--- src/rtl/icap_pr_controller_if.sv ---
// Stream, ICAP and status signals of the partial-reconfiguration controller.
// The slave view belongs to the controller; the master view belongs to its environment.
interface icap_pr_controller_if;
   logic        xStart;
   logic        xAbort;
   logic [63:0] xS_AXIS_tdata;
   logic [7:0]  xS_AXIS_tkeep;
   logic        xS_AXIS_tlast;
   logic        xS_AXIS_tvalid;
   logic        xS_AXIS_tready;
   logic        xIcapCsib;
   logic        xIcapRdwrb;
   logic [31:0] xIcapI;
   logic        xIcapAvail;
   logic        xIcapPrDone;
   logic        xIcapPrError;
   logic        xBusy;
   logic        xDone;
   logic        xError;
   logic [1:0]  xErrCode;
   logic [31:0] xWordCount;

   modport slave (
      input  xStart, xAbort,
      input  xS_AXIS_tdata, xS_AXIS_tkeep, xS_AXIS_tlast, xS_AXIS_tvalid,
      output xS_AXIS_tready,
      output xIcapCsib, xIcapRdwrb, xIcapI,
      input  xIcapAvail, xIcapPrDone, xIcapPrError,
      output xBusy, xDone, xError, xErrCode, xWordCount
   );

   modport master (
      output xStart, xAbort,
      output xS_AXIS_tdata, xS_AXIS_tkeep, xS_AXIS_tlast, xS_AXIS_tvalid,
      input  xS_AXIS_tready,
      input  xIcapCsib, xIcapRdwrb, xIcapI,
      output xIcapAvail, xIcapPrDone, xIcapPrError,
      input  xBusy, xDone, xError, xErrCode, xWordCount
   );
endinterface

--- src/rtl/icap_pr_controller.sv ---
// ICAPE3 partial-reconfiguration sequencer: splits 64-bit stream beats into
// two 32-bit ICAP writes, then tracks PRDONE/PRERROR and a stall timeout.
module icap_pr_controller #(
   parameter int BIT_SWAP       = 1,
   parameter int TIMEOUT_CYCLES = 1048576
) (
   input logic AxiBusClock,
   input logic xAxiBusReset,
   icap_pr_controller_if.slave bus
);

   localparam int TW = $clog2(TIMEOUT_CYCLES);
   localparam logic [TW-1:0] TIMER_MAX = TW'(TIMEOUT_CYCLES - 1);

   typedef enum logic [2:0] {
      IDLE, ARMED, WR_LO, WR_HI, WAIT_DONE, DONE, ERROR
   } stateT;

   stateT       state;
   stateT       nextState;
   logic [TW-1:0] timer;
   logic [31:0] icapWord;
   logic [31:0] hiWord;
   logic        hiPending;
   logic        lastHold;
   logic        busyReg;
   logic        doneReg;
   logic        errorReg;
   logic [1:0]  errCodeReg;
   logic [31:0] wordCount;

   logic        busyState;
   logic        timedState;
   logic        keepBad;
   logic        writeNow;
   logic        acceptBeat;
   logic [1:0]  errCodeNext;
   logic [3:0]  loKeep;
   logic [3:0]  hiKeep;

   // Reverses the bit order inside each byte when BIT_SWAP is set.
   function automatic logic [31:0] swapWord(input logic [31:0] w);
      logic [31:0] r;
      r = w;
      if (BIT_SWAP != 0) begin
         for (int b = 0; b < 4; b++) begin
            for (int k = 0; k < 8; k++) begin
               r[8*b + k] = w[8*b + 7 - k];
            end
         end
      end
      return r;
   endfunction

   assign loKeep     = bus.xS_AXIS_tkeep[3:0];
   assign hiKeep     = bus.xS_AXIS_tkeep[7:4];
   assign keepBad    = !(loKeep inside {4'h0, 4'hF}) || !(hiKeep inside {4'h0, 4'hF});
   assign busyState  = state inside {ARMED, WR_LO, WR_HI, WAIT_DONE};
   assign timedState = state inside {WR_LO, WR_HI, WAIT_DONE};

   // Next-state decision in priority order: abort, PRERROR, timeout, then normal flow.
   always_comb begin
      nextState   = state;
      writeNow    = 1'b0;
      acceptBeat  = 1'b0;
      errCodeNext = 2'b00;
      if (bus.xAbort) begin
         nextState = IDLE;
      end else if (busyState && bus.xIcapPrError) begin
         nextState   = ERROR;
         errCodeNext = 2'b01;
      end else if (timedState && (timer == TIMER_MAX)) begin
         nextState   = ERROR;
         errCodeNext = 2'b10;
      end else begin
         case (state)
            IDLE, DONE, ERROR: begin
               if (bus.xStart) nextState = ARMED;
            end
            ARMED: begin
               if (bus.xS_AXIS_tvalid) begin
                  if (keepBad) begin
                     nextState   = ERROR;
                     errCodeNext = 2'b11;
                  end else begin
                     acceptBeat = 1'b1;
                     if (loKeep == 4'hF)             nextState = WR_LO;
                     else if (hiKeep == 4'hF)        nextState = WR_HI;
                     else if (bus.xS_AXIS_tlast)     nextState = WAIT_DONE;
                  end
               end
            end
            WR_LO: begin
               if (bus.xIcapAvail) begin
                  writeNow = 1'b1;
                  if (hiPending)     nextState = WR_HI;
                  else if (lastHold) nextState = WAIT_DONE;
                  else               nextState = ARMED;
               end
            end
            WR_HI: begin
               if (bus.xIcapAvail) begin
                  writeNow  = 1'b1;
                  nextState = lastHold ? WAIT_DONE : ARMED;
               end
            end
            WAIT_DONE: begin
               if (bus.xIcapPrDone) nextState = DONE;
            end
            default: nextState = IDLE;
         endcase
      end
   end

   // State, holding registers, stall timer and registered status.
   always_ff @(posedge AxiBusClock or posedge xAxiBusReset) begin
      if (xAxiBusReset) begin
         state      <= IDLE;
         timer      <= '0;
         icapWord   <= '0;
         hiWord     <= '0;
         hiPending  <= 1'b0;
         lastHold   <= 1'b0;
         busyReg    <= 1'b0;
         doneReg    <= 1'b0;
         errorReg   <= 1'b0;
         errCodeReg <= 2'b00;
         wordCount  <= '0;
      end else begin
         state   <= nextState;
         busyReg <= nextState inside {ARMED, WR_LO, WR_HI, WAIT_DONE};

         if ((nextState != state) || !timedState) timer <= '0;
         else                                     timer <= timer + TW'(1);

         if (bus.xAbort) begin
            doneReg    <= 1'b0;
            errorReg   <= 1'b0;
            errCodeReg <= 2'b00;
         end else if (errCodeNext != 2'b00) begin
            errorReg   <= 1'b1;
            errCodeReg <= errCodeNext;
         end else if ((state == WAIT_DONE) && (nextState == DONE)) begin
            doneReg <= 1'b1;
         end else if (!busyState && (nextState == ARMED)) begin
            doneReg    <= 1'b0;
            errorReg   <= 1'b0;
            errCodeReg <= 2'b00;
            wordCount  <= '0;
         end

         if (writeNow) wordCount <= wordCount + 32'd1;

         // The first half to write goes straight to the ICAP data register on accept.
         if (acceptBeat) begin
            hiWord    <= bus.xS_AXIS_tdata[63:32];
            hiPending <= (loKeep == 4'hF) && (hiKeep == 4'hF);
            lastHold  <= bus.xS_AXIS_tlast;
            icapWord  <= (loKeep == 4'hF) ? swapWord(bus.xS_AXIS_tdata[31:0])
                                          : swapWord(bus.xS_AXIS_tdata[63:32]);
         end else if (writeNow && (state == WR_LO) && hiPending) begin
            icapWord <= swapWord(hiWord);
         end
      end
   end

   assign bus.xS_AXIS_tready = (state == ARMED);
   assign bus.xIcapCsib      = !(((state == WR_LO) || (state == WR_HI)) && bus.xIcapAvail);
   assign bus.xIcapRdwrb     = 1'b0;
   assign bus.xIcapI         = icapWord;
   assign bus.xBusy          = busyReg;
   assign bus.xDone          = doneReg;
   assign bus.xError         = errorReg;
   assign bus.xErrCode       = errCodeReg;
   assign bus.xWordCount     = wordCount;

endmodule

--- src/flat_wrapper.sv ---
// flat-port wrapper written by rule: the top's interface ports become plain ports
module icap_pr_controller_flat 
#(
   parameter int BIT_SWAP       = 1,
   parameter int TIMEOUT_CYCLES = 1048576
)
  (AxiBusClock, xAxiBusReset, bus_xStart, bus_xAbort, bus_xS_AXIS_tdata, bus_xS_AXIS_tkeep, bus_xS_AXIS_tlast, bus_xS_AXIS_tvalid, bus_xS_AXIS_tready, bus_xIcapCsib, bus_xIcapRdwrb, bus_xIcapI, bus_xIcapAvail, bus_xIcapPrDone, bus_xIcapPrError, bus_xBusy, bus_xDone, bus_xError, bus_xErrCode, bus_xWordCount);
  icap_pr_controller_if bus_i ();
  input logic AxiBusClock;
  input logic xAxiBusReset;
  input wire logic [$bits(bus_i.xStart)-1:0] bus_xStart;
  input wire logic [$bits(bus_i.xAbort)-1:0] bus_xAbort;
  input wire logic [$bits(bus_i.xS_AXIS_tdata)-1:0] bus_xS_AXIS_tdata;
  input wire logic [$bits(bus_i.xS_AXIS_tkeep)-1:0] bus_xS_AXIS_tkeep;
  input wire logic [$bits(bus_i.xS_AXIS_tlast)-1:0] bus_xS_AXIS_tlast;
  input wire logic [$bits(bus_i.xS_AXIS_tvalid)-1:0] bus_xS_AXIS_tvalid;
  output wire logic [$bits(bus_i.xS_AXIS_tready)-1:0] bus_xS_AXIS_tready;
  output wire logic [$bits(bus_i.xIcapCsib)-1:0] bus_xIcapCsib;
  output wire logic [$bits(bus_i.xIcapRdwrb)-1:0] bus_xIcapRdwrb;
  output wire logic [$bits(bus_i.xIcapI)-1:0] bus_xIcapI;
  input wire logic [$bits(bus_i.xIcapAvail)-1:0] bus_xIcapAvail;
  input wire logic [$bits(bus_i.xIcapPrDone)-1:0] bus_xIcapPrDone;
  input wire logic [$bits(bus_i.xIcapPrError)-1:0] bus_xIcapPrError;
  output wire logic [$bits(bus_i.xBusy)-1:0] bus_xBusy;
  output wire logic [$bits(bus_i.xDone)-1:0] bus_xDone;
  output wire logic [$bits(bus_i.xError)-1:0] bus_xError;
  output wire logic [$bits(bus_i.xErrCode)-1:0] bus_xErrCode;
  output wire logic [$bits(bus_i.xWordCount)-1:0] bus_xWordCount;
  assign bus_i.xStart = bus_xStart;
  assign bus_i.xAbort = bus_xAbort;
  assign bus_i.xS_AXIS_tdata = bus_xS_AXIS_tdata;
  assign bus_i.xS_AXIS_tkeep = bus_xS_AXIS_tkeep;
  assign bus_i.xS_AXIS_tlast = bus_xS_AXIS_tlast;
  assign bus_i.xS_AXIS_tvalid = bus_xS_AXIS_tvalid;
  assign bus_xS_AXIS_tready = bus_i.xS_AXIS_tready;
  assign bus_xIcapCsib = bus_i.xIcapCsib;
  assign bus_xIcapRdwrb = bus_i.xIcapRdwrb;
  assign bus_xIcapI = bus_i.xIcapI;
  assign bus_i.xIcapAvail = bus_xIcapAvail;
  assign bus_i.xIcapPrDone = bus_xIcapPrDone;
  assign bus_i.xIcapPrError = bus_xIcapPrError;
  assign bus_xBusy = bus_i.xBusy;
  assign bus_xDone = bus_i.xDone;
  assign bus_xError = bus_i.xError;
  assign bus_xErrCode = bus_i.xErrCode;
  assign bus_xWordCount = bus_i.xWordCount;
  icap_pr_controller #(.BIT_SWAP(BIT_SWAP), .TIMEOUT_CYCLES(TIMEOUT_CYCLES)) u_core (.AxiBusClock(AxiBusClock), .xAxiBusReset(xAxiBusReset), .bus(bus_i));
endmodule
--- config.mk ---
export PLATFORM = ihp-sg13g2
export DESIGN_NAME = icap_pr_controller_flat
export DESIGN_NICKNAME = d
export VERILOG_FILES = /design/src/rtl/icap_pr_controller_if.sv /design/src/rtl/icap_pr_controller.sv /design/src/flat_wrapper.sv
export SDC_FILE = /design/constraint.sdc
export NUM_CORES = 1
export LEC_CHECK = 0
export BUFFER_PORTS_ARGS = -buffer_cell sg13g2_buf_2
export CAP_MARGIN = 10
export CORE_MARGIN = 20
export CORE_UTILIZATION = 50
export DETAILED_ROUTE_END_ITERATION = 10
export MAX_ROUTING_LAYER = Metal4
export PLACE_DENSITY = 0.79
export SLEW_MARGIN = 20
export SYNTH_ARGS = -nofsm -noshare
export SYNTH_HDL_FRONTEND = slang
export SYNTH_SLANG_ARGS = --single-unit
--- constraint.sdc ---
create_clock -name AxiBusClock -period 3.19 [get_ports AxiBusClock]
set_input_delay 0.319 -clock AxiBusClock [delete_from_list [all_inputs] [get_ports AxiBusClock]]
set_output_delay 0.319 -clock AxiBusClock [all_outputs]
set_load 0.05 [all_outputs]
# Yosys cells after proc, flatten, opt, wreduce, memory -nomap -nowiden
# Cells that the tools add are included.
# classes
n_addsub	2
reduce_logical	34
eq_ne	20
mux	52
# ops
operator	n
two-way mux 32 bit	8
two-way mux 3 bit	14
adder 32 x 1 -> 32 bit, second input constant	1
adder 20 x 1 -> 20 bit, second input constant	1
equality test 20 bit, second input constant	1
two-way mux 2 bit	10
two-way mux 20 bit	1
two-way mux 1 bit	18
equality test 3 bit, second input constant	5
one-hot mux 3 bit (5 select lines)	1
equality test 3 x 2 -> 1 bit, second input constant	4
nonzero test 2 bit	5
nonzero test 3 bit	3
equality test 4 bit, second input constant	2
logical AND 1 bit	8
logical NOT 4 bit	2
nonzero test 4 bit	2
equality test 3 x 1 -> 1 bit, second input constant	2
inequality test 2 x 1 -> 1 bit, second input constant	3
logical NOT 1 bit	5
AND reduction 2 bit	2
AND reduction 4 bit	1
logical NOT 3 bit	1
logical OR 1 bit	3
5 further kinds	5
# word_totals
reg_bits	126
inputBits	81
wordCells	119
output_inout_bits	72

# Longest topological paths before layout
# Gate-level depths: netlist (run 1).
# logic_depth
word_depth	17
ltp_mapped	10

# Worst setup path after synthesis (run 1)
# No wires, ideal clock.
# synth_timing
kind	register to register
from	register u_core.wordCount[3], in the netlist u_core.bus.xWordCount[3]
to	register u_core.wordCount[25], in the netlist u_core.bus.xWordCount[25]
arrival_ns	1.469
path_stages_with_launch	9
period_less_slack_ns	1.588
path_slack_ns	1.602
setup_time_ns	0.118
path_cell_list	dfrbpq_1 > nand4_1 > buf_1 > or4_1 > buf_1 > nor4_2 > buf_2 > nand3_1 > mux2_1
# synth_via
elab_chain_cells	2
# synth_rtl
item	line_no	text
from (decl)	icap_pr_controller.sv:30	logic [31:0] wordCount;
from (signal assigned)	icap_pr_controller.sv:152	if (writeNow) wordCount <= wordCount + 32'd1;
adder 32 x 1 -> 32 bit	icap_pr_controller.sv:152	
two-way mux 32 bit	icap_pr_controller.sv:152	
# Every way passes these cells.
# A chain may end at the register's enable or synchronous reset.

# Worst setup path in the final report (run 1)
# layout_timing
from	register u_core.state[1]
to	register u_core.icapWord[5], in the netlist u_core.bus.xIcapI[5]
# layout_via
elab_chain_cells	9
word_cells_on_any_way	21
cone_classes	4 x eq/ne; 9 x mux; 8 x reduce/logical
# layout_rtl
item	line_no	text
from (decl)	icap_pr_controller.sv:19	stateT state;
from (signal assigned)	icap_pr_controller.sv:130	state <= nextState;
equality test 3 x 2 -> 1 bit (tied with other cells)	icap_pr_controller.sv:58, icap_pr_controller.sv:59, icap_pr_controller.sv:76	
OR reduction 2 bit (no line) or nonzero test 3 bit (tied branches)	n/a	
two-way mux 1 bit or logical AND 1 bit (tied branches)	n/a	
two-way mux 1 bit	icap_pr_controller.sv:72	end else if (timedState && (timer == TIMER_MAX)) begin
two-way mux 1 bit	icap_pr_controller.sv:69	end else if (busyState && bus.xIcapPrError) begin
two-way mux 1 bit	icap_pr_controller.sv:67	if (bus.xAbort) begin
logical AND 1 bit (2 in a row)	icap_pr_controller.sv:161	end else if (writeNow && (state == WR_LO) && hiPending) begin
nonzero test 2 bit (no line)	n/a	
to (signal assigned)	icap_pr_controller.sv:159	icapWord <= (loKeep == 4'hF) ? swapWord(bus.xS_AXIS_tdata[31:0])
to (signal assigned)	icap_pr_controller.sv:162	icapWord <= swapWord(hiWord);
to (decl)	icap_pr_controller.sv:22	logic [31:0] icapWord;
# Parallel ways exist; a longest one is shown, timed or not.

==> metrics.yaml, run 1 <==
fin_crit_sh: 0.7167
drtIter0Drc: 327
synthCells: 758
syn_area_mm2: 0.01231
maxCapViolCount: 0
cp.arrival_ns: 2.53
seq_area_mm2: 0.006173
yosys-top-cells-area: "dfrbpq_1 (50%), o21ai_1 (7.1%), mux2_1 (5.9%)"
grt_pass1_wl_um: 39540
synth_top_cell_by_area: "dfrbpq_1"
ir_worst_vdd_v: 0.003787
critPathRequiredTime_ns: 3.44
path_class: "flip-flop to flip-flop"
end_kind: "flip-flop"
critPathLaunchType: "flip-flop"
dp_hpwl_um: 19510
hp-class: "input pin to flip-flop"
maxSlewHeadroom: 0.7484
ctsResizeCount: 0
vias: 5838
drt_pass1_iterations: 4
die_w_um: 196.9
cts_setup_buffers: 0
fmax_mhz: 437.4
cts_root_buf: "buf_8"
grt.total_usage: 0.1202
rsz0062_at_grt: "false"
power_density_mw_per_mm2: 362.8
worstMarginPinSlew_ns: 0.6307
clkTransAtPathRegs_ns: 0.02
die_h_um: 196.9
final_hold_viol_count: 0
wire_per_inst_um: 25.57
core_area_mm2: 0.02366
start_util: 0.5204
holdBufCountCts: 0
use_metal2: 0.2220
rows: 40
overflow: 0
cts_sinks: 126
synth_top_area_share: 0.5014
synth_area_per_cell_um2: 16.24
ys_ff_latch: 126
cts_tree: "built"
gp_congestion: 0.6837
num-nets-final: 1057
busiest_layer: "Metal2"
p_total_w: 0.005463
syn_nets: 839
drive_above_1_share: 0.2162
synth.distinct_cells: 37
max-clock-path-buffers: 3
dp.cells: 925
ys_seq_area_frac: 0.5014
fin_skew_ns: 0.006252
antenna_found_initial: 0
cts_made_buffers: 49
port_buffers: 151
drv_fanout: 1
areaGrowthSynthToFinish_pct: 22.30
dieArea_mm2: 0.03878
p_leak_nw: 643.5
ys_warn_count: 1
violations: "fanout limit"
fillers: 1177
use_metal3: 0.1336
multiInputGateArea_mm2: 0.005120
grt_pass1_vias: 6008
setup_viol: 0
num_io_pins: 153
synth_flop_cell: "dfrbpq_1"
grt_max_degree: 17
final_cells: 976
avgViaCountPerCell: 5.982
maxSlewViolCount: 0
diodes: 0
setup_tns_ns: 0
clk_latency_ns: 0.37
outcome: "finished, violations left"
htree_levels: 5
drc: 0
cp_max_fo: 8
min_period_ns: 2.286
routed_wl_um: 24960
ant_nets: 0
taps: 0
metal4_usage: 0.001141
flip-flops by register name (all words and copies together) (netlist names):
| signal | flops |
|---|---|
| u_core.hiPending | 1 |
| u_core.lastHold | 1 |
| u_core.bus.xDone | 1 |
| u_core.bus.xError | 1 |
| u_core.bus.xIcapI | 32 |
| u_core.state | 3 |
| u_core.hiWord | 32 |
| u_core.bus.xErrCode | 2 |
| u_core.timer | 20 |
| u_core.bus.xBusy | 1 |
| u_core.bus.xWordCount | 32 |
path summary, 6_finish.rpt:
check | startpoint | to | slack, ns | cells after the start
min in group asynchronous | xAxiBusReset | u_core.timer[2] | 0.33 | 2
min | bus_xAbort | u_core.bus.xError | 0.13 | 2
max reg2reg | u_core.state[1] | u_core.bus.xIcapI[5] | 0.90 | 8
max | u_core.state[1] | u_core.bus.xIcapI[5] | 0.90 | 8
max in group asynchronous | xAxiBusReset | u_core.bus.xWordCount[2] | 2.10 | 5
min reg2reg | u_core.hiWord[25] | u_core.hiWord[25] | 0.28 | 2
area by class of cell:
cell class                 count  share of cell area
clock inverter                 2           0.0007230
inverter                      67             0.02422
multi-input combinational    510              0.3400
tie                            1           0.0004820
timing repair buffer         221              0.1247
sequential                   126              0.4099
clock buffer                  49             0.09989
cells in the final DEF (no fill, tap or decap), types with 6 or more instances in the layout:
cell type,count
xor2_1,10
a21o_1,6
nand3_1,16
nor4_1,7
mux2_1,40
nor2_1,77
o21ai_1,97
buf_2,151
dfrbpq_1,126
buf_1,70
and2_1,19
nand2b_1,10
xnor2_1,11
nand4_1,20
nor3_1,19
inv_1,69
and3_1,6
a21oi_1,63
a22oi_1,18
buf_8,33
buf_16,16
nand2_1,61
synth_stat cells (4+ instances only):
cell,instances
buf_8,6
xor2_1,10
a21oi_1,63
o21ai_1,97
and3_1,6
dfrbpq_1,126
buf_2,17
xnor2_1,11
nand2b_1,10
nor2_1,77
and2_1,19
a22oi_1,18
buf_4,7
buf_1,22
nor3_1,19
nand4_1,20
a21o_1,6
nand2_1,61
mux2_1,40
inv_1,67
or2_1,4
nor4_1,7
a221oi_1,4
nand3_1,16
power breakdown:
part / switching (W) / internal, W / total, W
combinational: 0.000620 / 0.000285 / 0.000905
sequential: 0.000110 / 0.00238 / 0.00249
clock: 0.000585 / 0.00148 / 0.00207
per-stage QoR:
step                area (µm²)  hold WS (ns)    util  worst slack, ns
floorplan                12310        0.2665       -           0.5075
global placement         13540        0.2777  0.5724           0.9374
CTS                      15060        0.1143  0.6364           0.8675
detailed placement       13540        0.2812  0.5724           0.8849
finish                   15060        0.1290  0.6364           0.9036
global route             15060        0.1169  0.6364           0.6787
worst max-delay path, stage by stage (launching register included):
cell and delay (ns):
dfrbpq_1 0.18, buf_1 0.14, nor2b_1 0.25, nand4_1 0.17
buf_1 0.17, nand2b_1 0.18, o21ai_1 0.54, buf_1 0.34
mux2_1 0.21
routing by layer:
layer | up-vias | routed length [µm]
Metal4 | 0 | 505
Metal5 | - | 0
Metal3 | 94 | 10660
Metal1 | 3125 | -
Metal2 | 2619 | 13800
cells by family after synthesis:
logic type	synth area share
simple gates	0.1839
compound gates	0.1482
flops	0.5014
buf+inv	0.08223
mux	0.05895
xor+xnor	0.02476
other cells	0.0005895
Power figures use the tool's default switching activity.
==> run 2, diff against run 1 <==
PLACE_DENSITY = 0.82   (was 0.79)
clock period = 2.1 ns   (was 3.19 ns; I/O delays follow)
==> run 2 against run 1 <==
Compared with the run above:
- the run still ends with fanout limit unresolved
- sequential share of layout area shrank 0.34 points
- largest cell class unchanged
- via count grew 2.0%
- count of clock-buffer cells in the layout is the same
- wire length grew 3.4%
- critical path type unchanged
- first-iteration DRC count grew 16%
- total power grew 53%
- critical endpoint is now u_core.bus.xIcapI[1]
- core utilization grew 0.54 points
- register-to-register slack lost 0.71 ns
- sequential cell count is the same
==> metrics.yaml, run 2 (same netlist as run 1, synthesis figures left out) <==
fmax_mhz: 525.4  # was 437.4 MHz
core_area_mm2: 0.02366  # unchanged
grt_pass1_wl_um: 40460  # was 39540 µm
ir_worst_vdd_v: 0.005178  # was 0.003787 V
ant_nets: 0  # unchanged
antenna_found_initial: 0  # unchanged
die_w_um: 196.9  # unchanged
min_period_ns: 1.903  # was 2.286 ns
violations: "fanout limit"  # unchanged
final_hold_viol_count: 0  # unchanged
p_int_w: 0.006323  # was 0.004147 W
clkTransAtPathRegs_ns: 0.02  # about the same
switching_power_w: 0.002021  # was 0.001315 W
areaGrowthSynthToFinish_pct: 23.33  # was 22.30%
maxSlewViolCount: 0  # unchanged
cts_tree: "built"  # unchanged
cts_sinks: 126  # unchanged
seqPwrFrac: 0.453  # was 0.455
most-common-layout-cells: "buf_2 (152), dfrbpq_1 (126), o21ai_1 (97), buf_1 (78), nor2_1 (77)"  # was buf_2 (151), dfrbpq_1 (126), o21ai_1 (97), nor2_1 (77), buf_1 (70)
path_class: "flip-flop to flip-flop"  # unchanged
fillers: 1181  # was 1177
cts_made_buffers: 49  # unchanged
outcome: "finished, violations left"  # unchanged
die_h_um: 196.9  # unchanged
overflow: 0  # unchanged
drv_fanout: 1  # unchanged
cp.buffers_inverters: 2  # was 3
max_stage_delay_ns: 0.33  # was 0.54 ns
crit_start: "u_core.timer[1]"  # was u_core.state[1]
drc: 0  # unchanged
worstMarginPinSlew_ns: 0.4383  # was 0.6307 ns
cp_slowest_cell: "or4_2"  # was o21ai_1
num-nets-final: 1070  # was 1057
grt.total_usage: 0.1233  # was 0.1202
combPwrFrac: 0.170  # was 0.166
metal4_usage: 0.001940  # was 0.001141
port_buffers: 151  # unchanged
critPathLaunchType: "flip-flop"  # unchanged
dp_hpwl_um: 20180  # was 19510 µm
cp_top_family: "simple AND/OR/NAND/NOR gates"  # was buffers and inverters
holdBufCountCts: 0  # unchanged
clk_latency_ns: 0.37  # about the same
maxSlewHeadroom: 0.8252  # was 0.7484
ctsResizeCount: 0  # unchanged
taps: 0  # unchanged
p_leak_nw: 634.8  # was 643.5 nW
drt_pass1_iterations: 5  # was 4
diodes: 0  # unchanged
rsz0062_at_grt: "false"  # unchanged
drive_above_1_share: 0.2194  # was 0.2162
maxCapViolCount: 0  # unchanged
htree_levels: 5  # unchanged
fin_crit_sh: 0.9063  # was 0.7167
clkPwrFrac: 0.377  # was 0.379
power_density_mw_per_mm2: 549.5  # was 362.8 mW/mm²
p_total_w: 0.008344  # was 0.005463 W
rows: 40  # unchanged
switching_share: 0.2422  # was 0.2408
r2r_start: "u_core.timer[1]"  # was u_core.state[1]
grt_pass1_vias: 6152  # was 6008
use_metal3: 0.1324  # was 0.1336
wire_per_inst_um: 26.10  # was 25.57 µm
dieArea_mm2: 0.03878  # unchanged
vias: 5954  # was 5838
setup_tns_ns: 0  # unchanged
worstHoldStart: "bus_xAbort"  # unchanged
fin_skew_ns: 0.007977  # was 0.006252 ns
cp.arrival_ns: 2.15  # was 2.53 ns
final_common_cell: "buf_2"  # unchanged
cts_root_buf: "buf_8"  # unchanged
setup_slack_ns: 0.1967  # was 0.9036 ns
avgViaCountPerCell: 6.020  # was 5.982
critPathRequiredTime_ns: 2.34  # was 3.44 ns
grt_max_degree: 17  # unchanged
crit_path_cell_trace: "and4_1 -> nand4_1 -> or4_2 -> nand2b_1 -> o21ai_1 -> buf_4 -> buf_1 -> mux2_1"  # was buf_1 -> nor2b_1 -> nand4_1 -> buf_1 -> nand2b_1 -> o21ai_1 -> buf_1 -> mux2_1
gp_congestion: 0.6967  # was 0.6837
max-clock-path-buffers: 3  # unchanged
busiest_layer: "Metal2"  # unchanged
cts_setup_buffers: 0  # unchanged
num_io_pins: 153  # unchanged
routed_wl_um: 25810  # was 24960 µm
start_util: 0.5204  # unchanged
cp_max_fo: 8  # unchanged
place_ws_ns: 0.1829  # was 0.8849 ns
end_kind: "flip-flop"  # unchanged
drtIter0Drc: 378  # was 327
hp-class: "input pin to flip-flop"  # unchanged
setup_viol: 0  # unchanged
use_metal2: 0.2328  # was 0.2220
==> run 2: cell types whose count changed in the layout (fill, tap and decap cells not counted), sizes merged <==
| cell | before | now |
|---|---|---|
| buf | 270 | 283 |
==> run 2: metrics by stage <==
step | instance area, µm² | utilization | hold WS [ns] | instances
final | 15180 | 0.6418 | 0.02433 | 989
after global routing | 15180 | 0.6418 | 0.01264 | 989
after global placement | 13670 | 0.5778 | 0.2770 | 938
after CTS | 15180 | 0.6418 | 0.01562 | 989
after detailed placement | 13670 | 0.5778 | 0.2832 | 938
after floorplan | 12310 | - | 0.2665 | 758
==> run 2: power groups by stage <==
stage	Clock (W)	Sequential, W	Combinational, W
after global routing	0.00329	0.00381	0.00155
after global placement	0	0.00380	0.00140
final	0.00315	0.00378	0.00142
after detailed placement	0	0.00381	0.00142
after CTS	0.00317	0.00378	0.00143
after floorplan	0	0.00407	0.000795
==> run 2: final timing paths <==
| path | depth (start not counted) | end | slack, ns |
|---|---|---|---|
| setup reg to reg | 8 | u_core.bus.xIcapI[1] | 0.20 |
| max in group asynchronous | 4 | u_core.bus.xIcapI[29] | 1.43 |
| min in group asynchronous | 2 | u_core.timer[15] | 0.13 |
| hold reg to reg | 2 | u_core.hiWord[6] | 0.29 |
| setup / recovery | 8 | u_core.bus.xIcapI[1] | 0.20 |
| hold / removal | 2 | u_core.bus.xError | 0.02 |
==> run 2: area by class of cell <==
cell class                 instances  area [µm²]  area share
sequential                       126        6173      0.4065
multi-input combinational        510        5120      0.3372
timing repair buffer             234        2003      0.1319
clock buffer                      49        1504     0.09906
inverter                          67       366.5     0.02414
clock inverter                     2       10.89   0.0007169
tie                                1       7.258   0.0004780
==> run 2: layer usage <==
layer | routed length (µm) | vias to the layer above
Metal4 | 831 | 0
Metal3 | 10720 | 144
Metal2 | 14260 | 2664
Metal5 | 0 | -
Metal1 | - | 3146
==> run 2: worst reg2reg max path, stage by stage, from the launching register on <==
cell,delay [ns]
dfrbpq_1,0.21
and4_1,0.26
nand4_1,0.24
or4_2,0.33
nand2b_1,0.11
o21ai_1,0.12
buf_4,0.13
buf_1,0.20
mux2_1,0.18
==> run 3, diff against run 2 <==
CORE_MARGIN = unset   (was 20)
==> run 3 against run 2 <==
Compared with the run above:
- the run still ends with fanout limit unresolved
- total power about the same
- clock power about the same
- worst hold slack better by 0.0021 ns
- via count rose by 1.4%
- global-route usage increased by 0.31 points
- maximum frequency increased by 4.8%
- sequential cell count stayed put
- register-to-register slack better by 0.09 ns
- combinational power about the same
- largest power group unchanged
- highest routed layer unchanged
==> metrics.yaml, run 3 (same netlist as run 1, synthesis figures left out) <==
routed_wl_um: 25130  # was 25810 µm
p_int_w: 0.006314  # was 0.006323 W
antenna_found_initial: 0  # unchanged
maxCapViolCount: 0  # unchanged
most-common-layout-cells: "buf_2 (159), dfrbpq_1 (126), o21ai_1 (97), nor2_1 (77)"  # was buf_2 (152), dfrbpq_1 (126), o21ai_1 (97), buf_1 (78), nor2_1 (77)
drive_above_1_share: 0.2272  # was 0.2194
violations: "fanout limit"  # unchanged
crit_end: "u_core.timer[15]"  # was u_core.bus.xIcapI[1]
fmax_mhz: 550.4  # was 525.4 MHz
max_stage_delay_ns: 0.35  # was 0.33 ns
rsz0062_at_grt: "false"  # unchanged
holdBufCountCts: 0  # unchanged
ant_nets: 0  # unchanged
path_class: "flip-flop to flip-flop"  # unchanged
multiInputGateArea_mm2: 0.005120  # unchanged
port_buffers: 151  # unchanged
grt_pass1_wl_um: 39300  # was 40460 µm
hp-class: "input pin to flip-flop"  # unchanged
worstMarginPinSlew_ns: 0.5171  # was 0.4383 ns
core_area_mm2: 0.02425  # was 0.02366 mm²
dieArea_mm2: 0.03684  # was 0.03878 mm²
seq_area_mm2: 0.006173  # unchanged
fin_skew_ns: 0.006982  # was 0.007977 ns
clk_latency_ns: 0.37  # about the same
overflow: 0  # unchanged
combPwrFrac: 0.167  # was 0.170
cp_slowest_cell: "o21ai_1"  # was or4_2
switching_share: 0.2426  # was 0.2422
start_util: 0.5077  # was 0.5204
min_period_ns: 1.817  # was 1.903 ns
setup_viol: 0  # unchanged
drv_fanout: 1  # unchanged
cts_sinks: 126  # unchanged
setup_tns_ns: 0  # unchanged
final_hold_viol_count: 0  # unchanged
drtIter0Drc: 373  # was 378
r2r_cells: 9  # was 8
rows: 41  # was 40
maxSlewViolCount: 0  # unchanged
clkPwrFrac: 0.378  # was 0.377
critPathLaunchType: "flip-flop"  # unchanged
ctsResizeCount: 0  # unchanged
fin_crit_sh: 0.8652  # was 0.9063
avgViaCountPerCell: 6.123  # was 6.020
cts_setup_buffers: 0  # unchanged
critPathRequiredTime_ns: 2.34  # about the same
areaGrowthSynthToFinish_pct: 23.25  # was 23.33%
dp_hpwl_um: 19290  # was 20180 µm
drt_pass1_iterations: 5  # unchanged
grt.total_usage: 0.1263  # was 0.1233
taps: 0  # unchanged
die_w_um: 191.9  # was 196.9 µm
max-clock-path-buffers: 3  # unchanged
final_common_cell: "buf_2"  # unchanged
num-nets-final: 1067  # was 1070
wire_per_inst_um: 25.48  # was 26.10 µm
cts_made_buffers: 49  # unchanged
vias: 6037  # was 5954
outcome: "finished, violations left"  # unchanged
drc: 0  # unchanged
cts_tree: "built"  # unchanged
grt_max_degree: 17  # unchanged
ir_worst_vdd_v: 0.007868  # was 0.005178 V
grt_pass1_vias: 6121  # was 6152
crit_start: "u_core.state[2]"  # was u_core.timer[1]
power_density_mw_per_mm2: 549.3  # was 549.5 mW/mm²
diodes: 0  # unchanged
crit_top_cell: "buf_1"
reg2reg_to: "u_core.timer[15]"  # was u_core.bus.xIcapI[1]
end_kind: "flip-flop"  # unchanged
p_total_w: 0.008336  # was 0.008344 W
switching_power_w: 0.002022  # was 0.002021 W
regToRegSetupSlack_ns: 0.28  # was 0.20 ns
htree_levels: 5  # unchanged
r2r_start: "u_core.state[2]"  # was u_core.timer[1]
final_util: 0.6258  # was 0.6418
gp_congestion: 0.6378  # was 0.6967
cp.arrival_ns: 2.05  # was 2.15 ns
cp_max_fo: 8  # unchanged
num_io_pins: 153  # unchanged
clkTransAtPathRegs_ns: 0.03  # was 0.02 ns
cts_root_buf: "buf_8"  # unchanged
maxSlewHeadroom: 0.7938  # was 0.8252
die_h_um: 191.9  # was 196.9 µm
seqPwrFrac: 0.454  # was 0.453
fillers: 1212  # was 1181
crit_path_cell_trace: "buf_1 -> buf_1 -> nand3b_1 -> a21o_1 -> a22oi_1 -> a221oi_1 -> o21ai_1 -> buf_1 -> nor2_1"  # was and4_1 -> nand4_1 -> or4_2 -> nand2b_1 -> o21ai_1 -> buf_4 -> buf_1 -> mux2_1
p_leak_nw: 675.4  # was 634.8 nW
## run 3: power groups by stage
stage / sequential [W] / clock (W) / combinational [W]
after floorplan: 0.00407 / 0 / 0.000795
after CTS: 0.00379 / 0.00317 / 0.00140
after detailed placement: 0.00381 / 0 / 0.00139
after global placement: 0.00380 / 0 / 0.00137
after global routing: 0.00381 / 0.00330 / 0.00152
final: 0.00379 / 0.00315 / 0.00140
## run 3: final cells by class
type,count,area share
clock buffers,49,0.09912
clock inverters,2,0.0007174
inverters,67,0.02415
multi-input cells,510,0.3374
flip-flops and latches,126,0.4067
tie cells,1,0.0004782
repair buffers,231,0.1314
## run 3: critical path, delay by kind of cell (launching register included)
family | cells | cell delay, ns
compound gates | 4 | 0.75
buf+inv | 3 | 0.52
flops | 1 | 0.22
simple gates | 2 | 0.19
## run 3: metrics by stage
step | hold slack [ns] | std cells | cell area, µm² | setup slack, ns
floorplan | 0.2665 | 758 | 12310 | 0.5124
global placement | 0.2772 | 935 | 13660 | 0.2727
detailed placement | 0.2809 | 935 | 13660 | 0.2356
CTS | 0.01589 | 986 | 15180 | 0.2768
global route | 0.01242 | 986 | 15180 | 0.1199
finish | 0.02648 | 986 | 15180 | 0.2831
## run 3: worst min path at each step
stage	start	endpoint	slack, ns	cells after the start
after floorplan	u_core.hiWord[0]	u_core.hiWord[0]	0.27	2
after global placement	u_core.hiWord[1]	u_core.hiWord[1]	0.28	2
after detailed placement	u_core.hiWord[1]	u_core.hiWord[1]	0.28	2
after CTS	bus_xAbort	u_core.state[2]	0.02	2
after global routing	bus_xS_AXIS_tdata[38]	u_core.hiWord[6]	0.01	3
final	bus_xAbort	u_core.state[2]	0.03	2
## run 3: per-layer routing
metal	vias up	wire [µm]	GRT usage
Metal1	3133	-	-
Metal2	2739	14000	0.2399
Metal3	165	10310	0.1351
Metal4	0	821	0.001455
Metal5	-	0	-
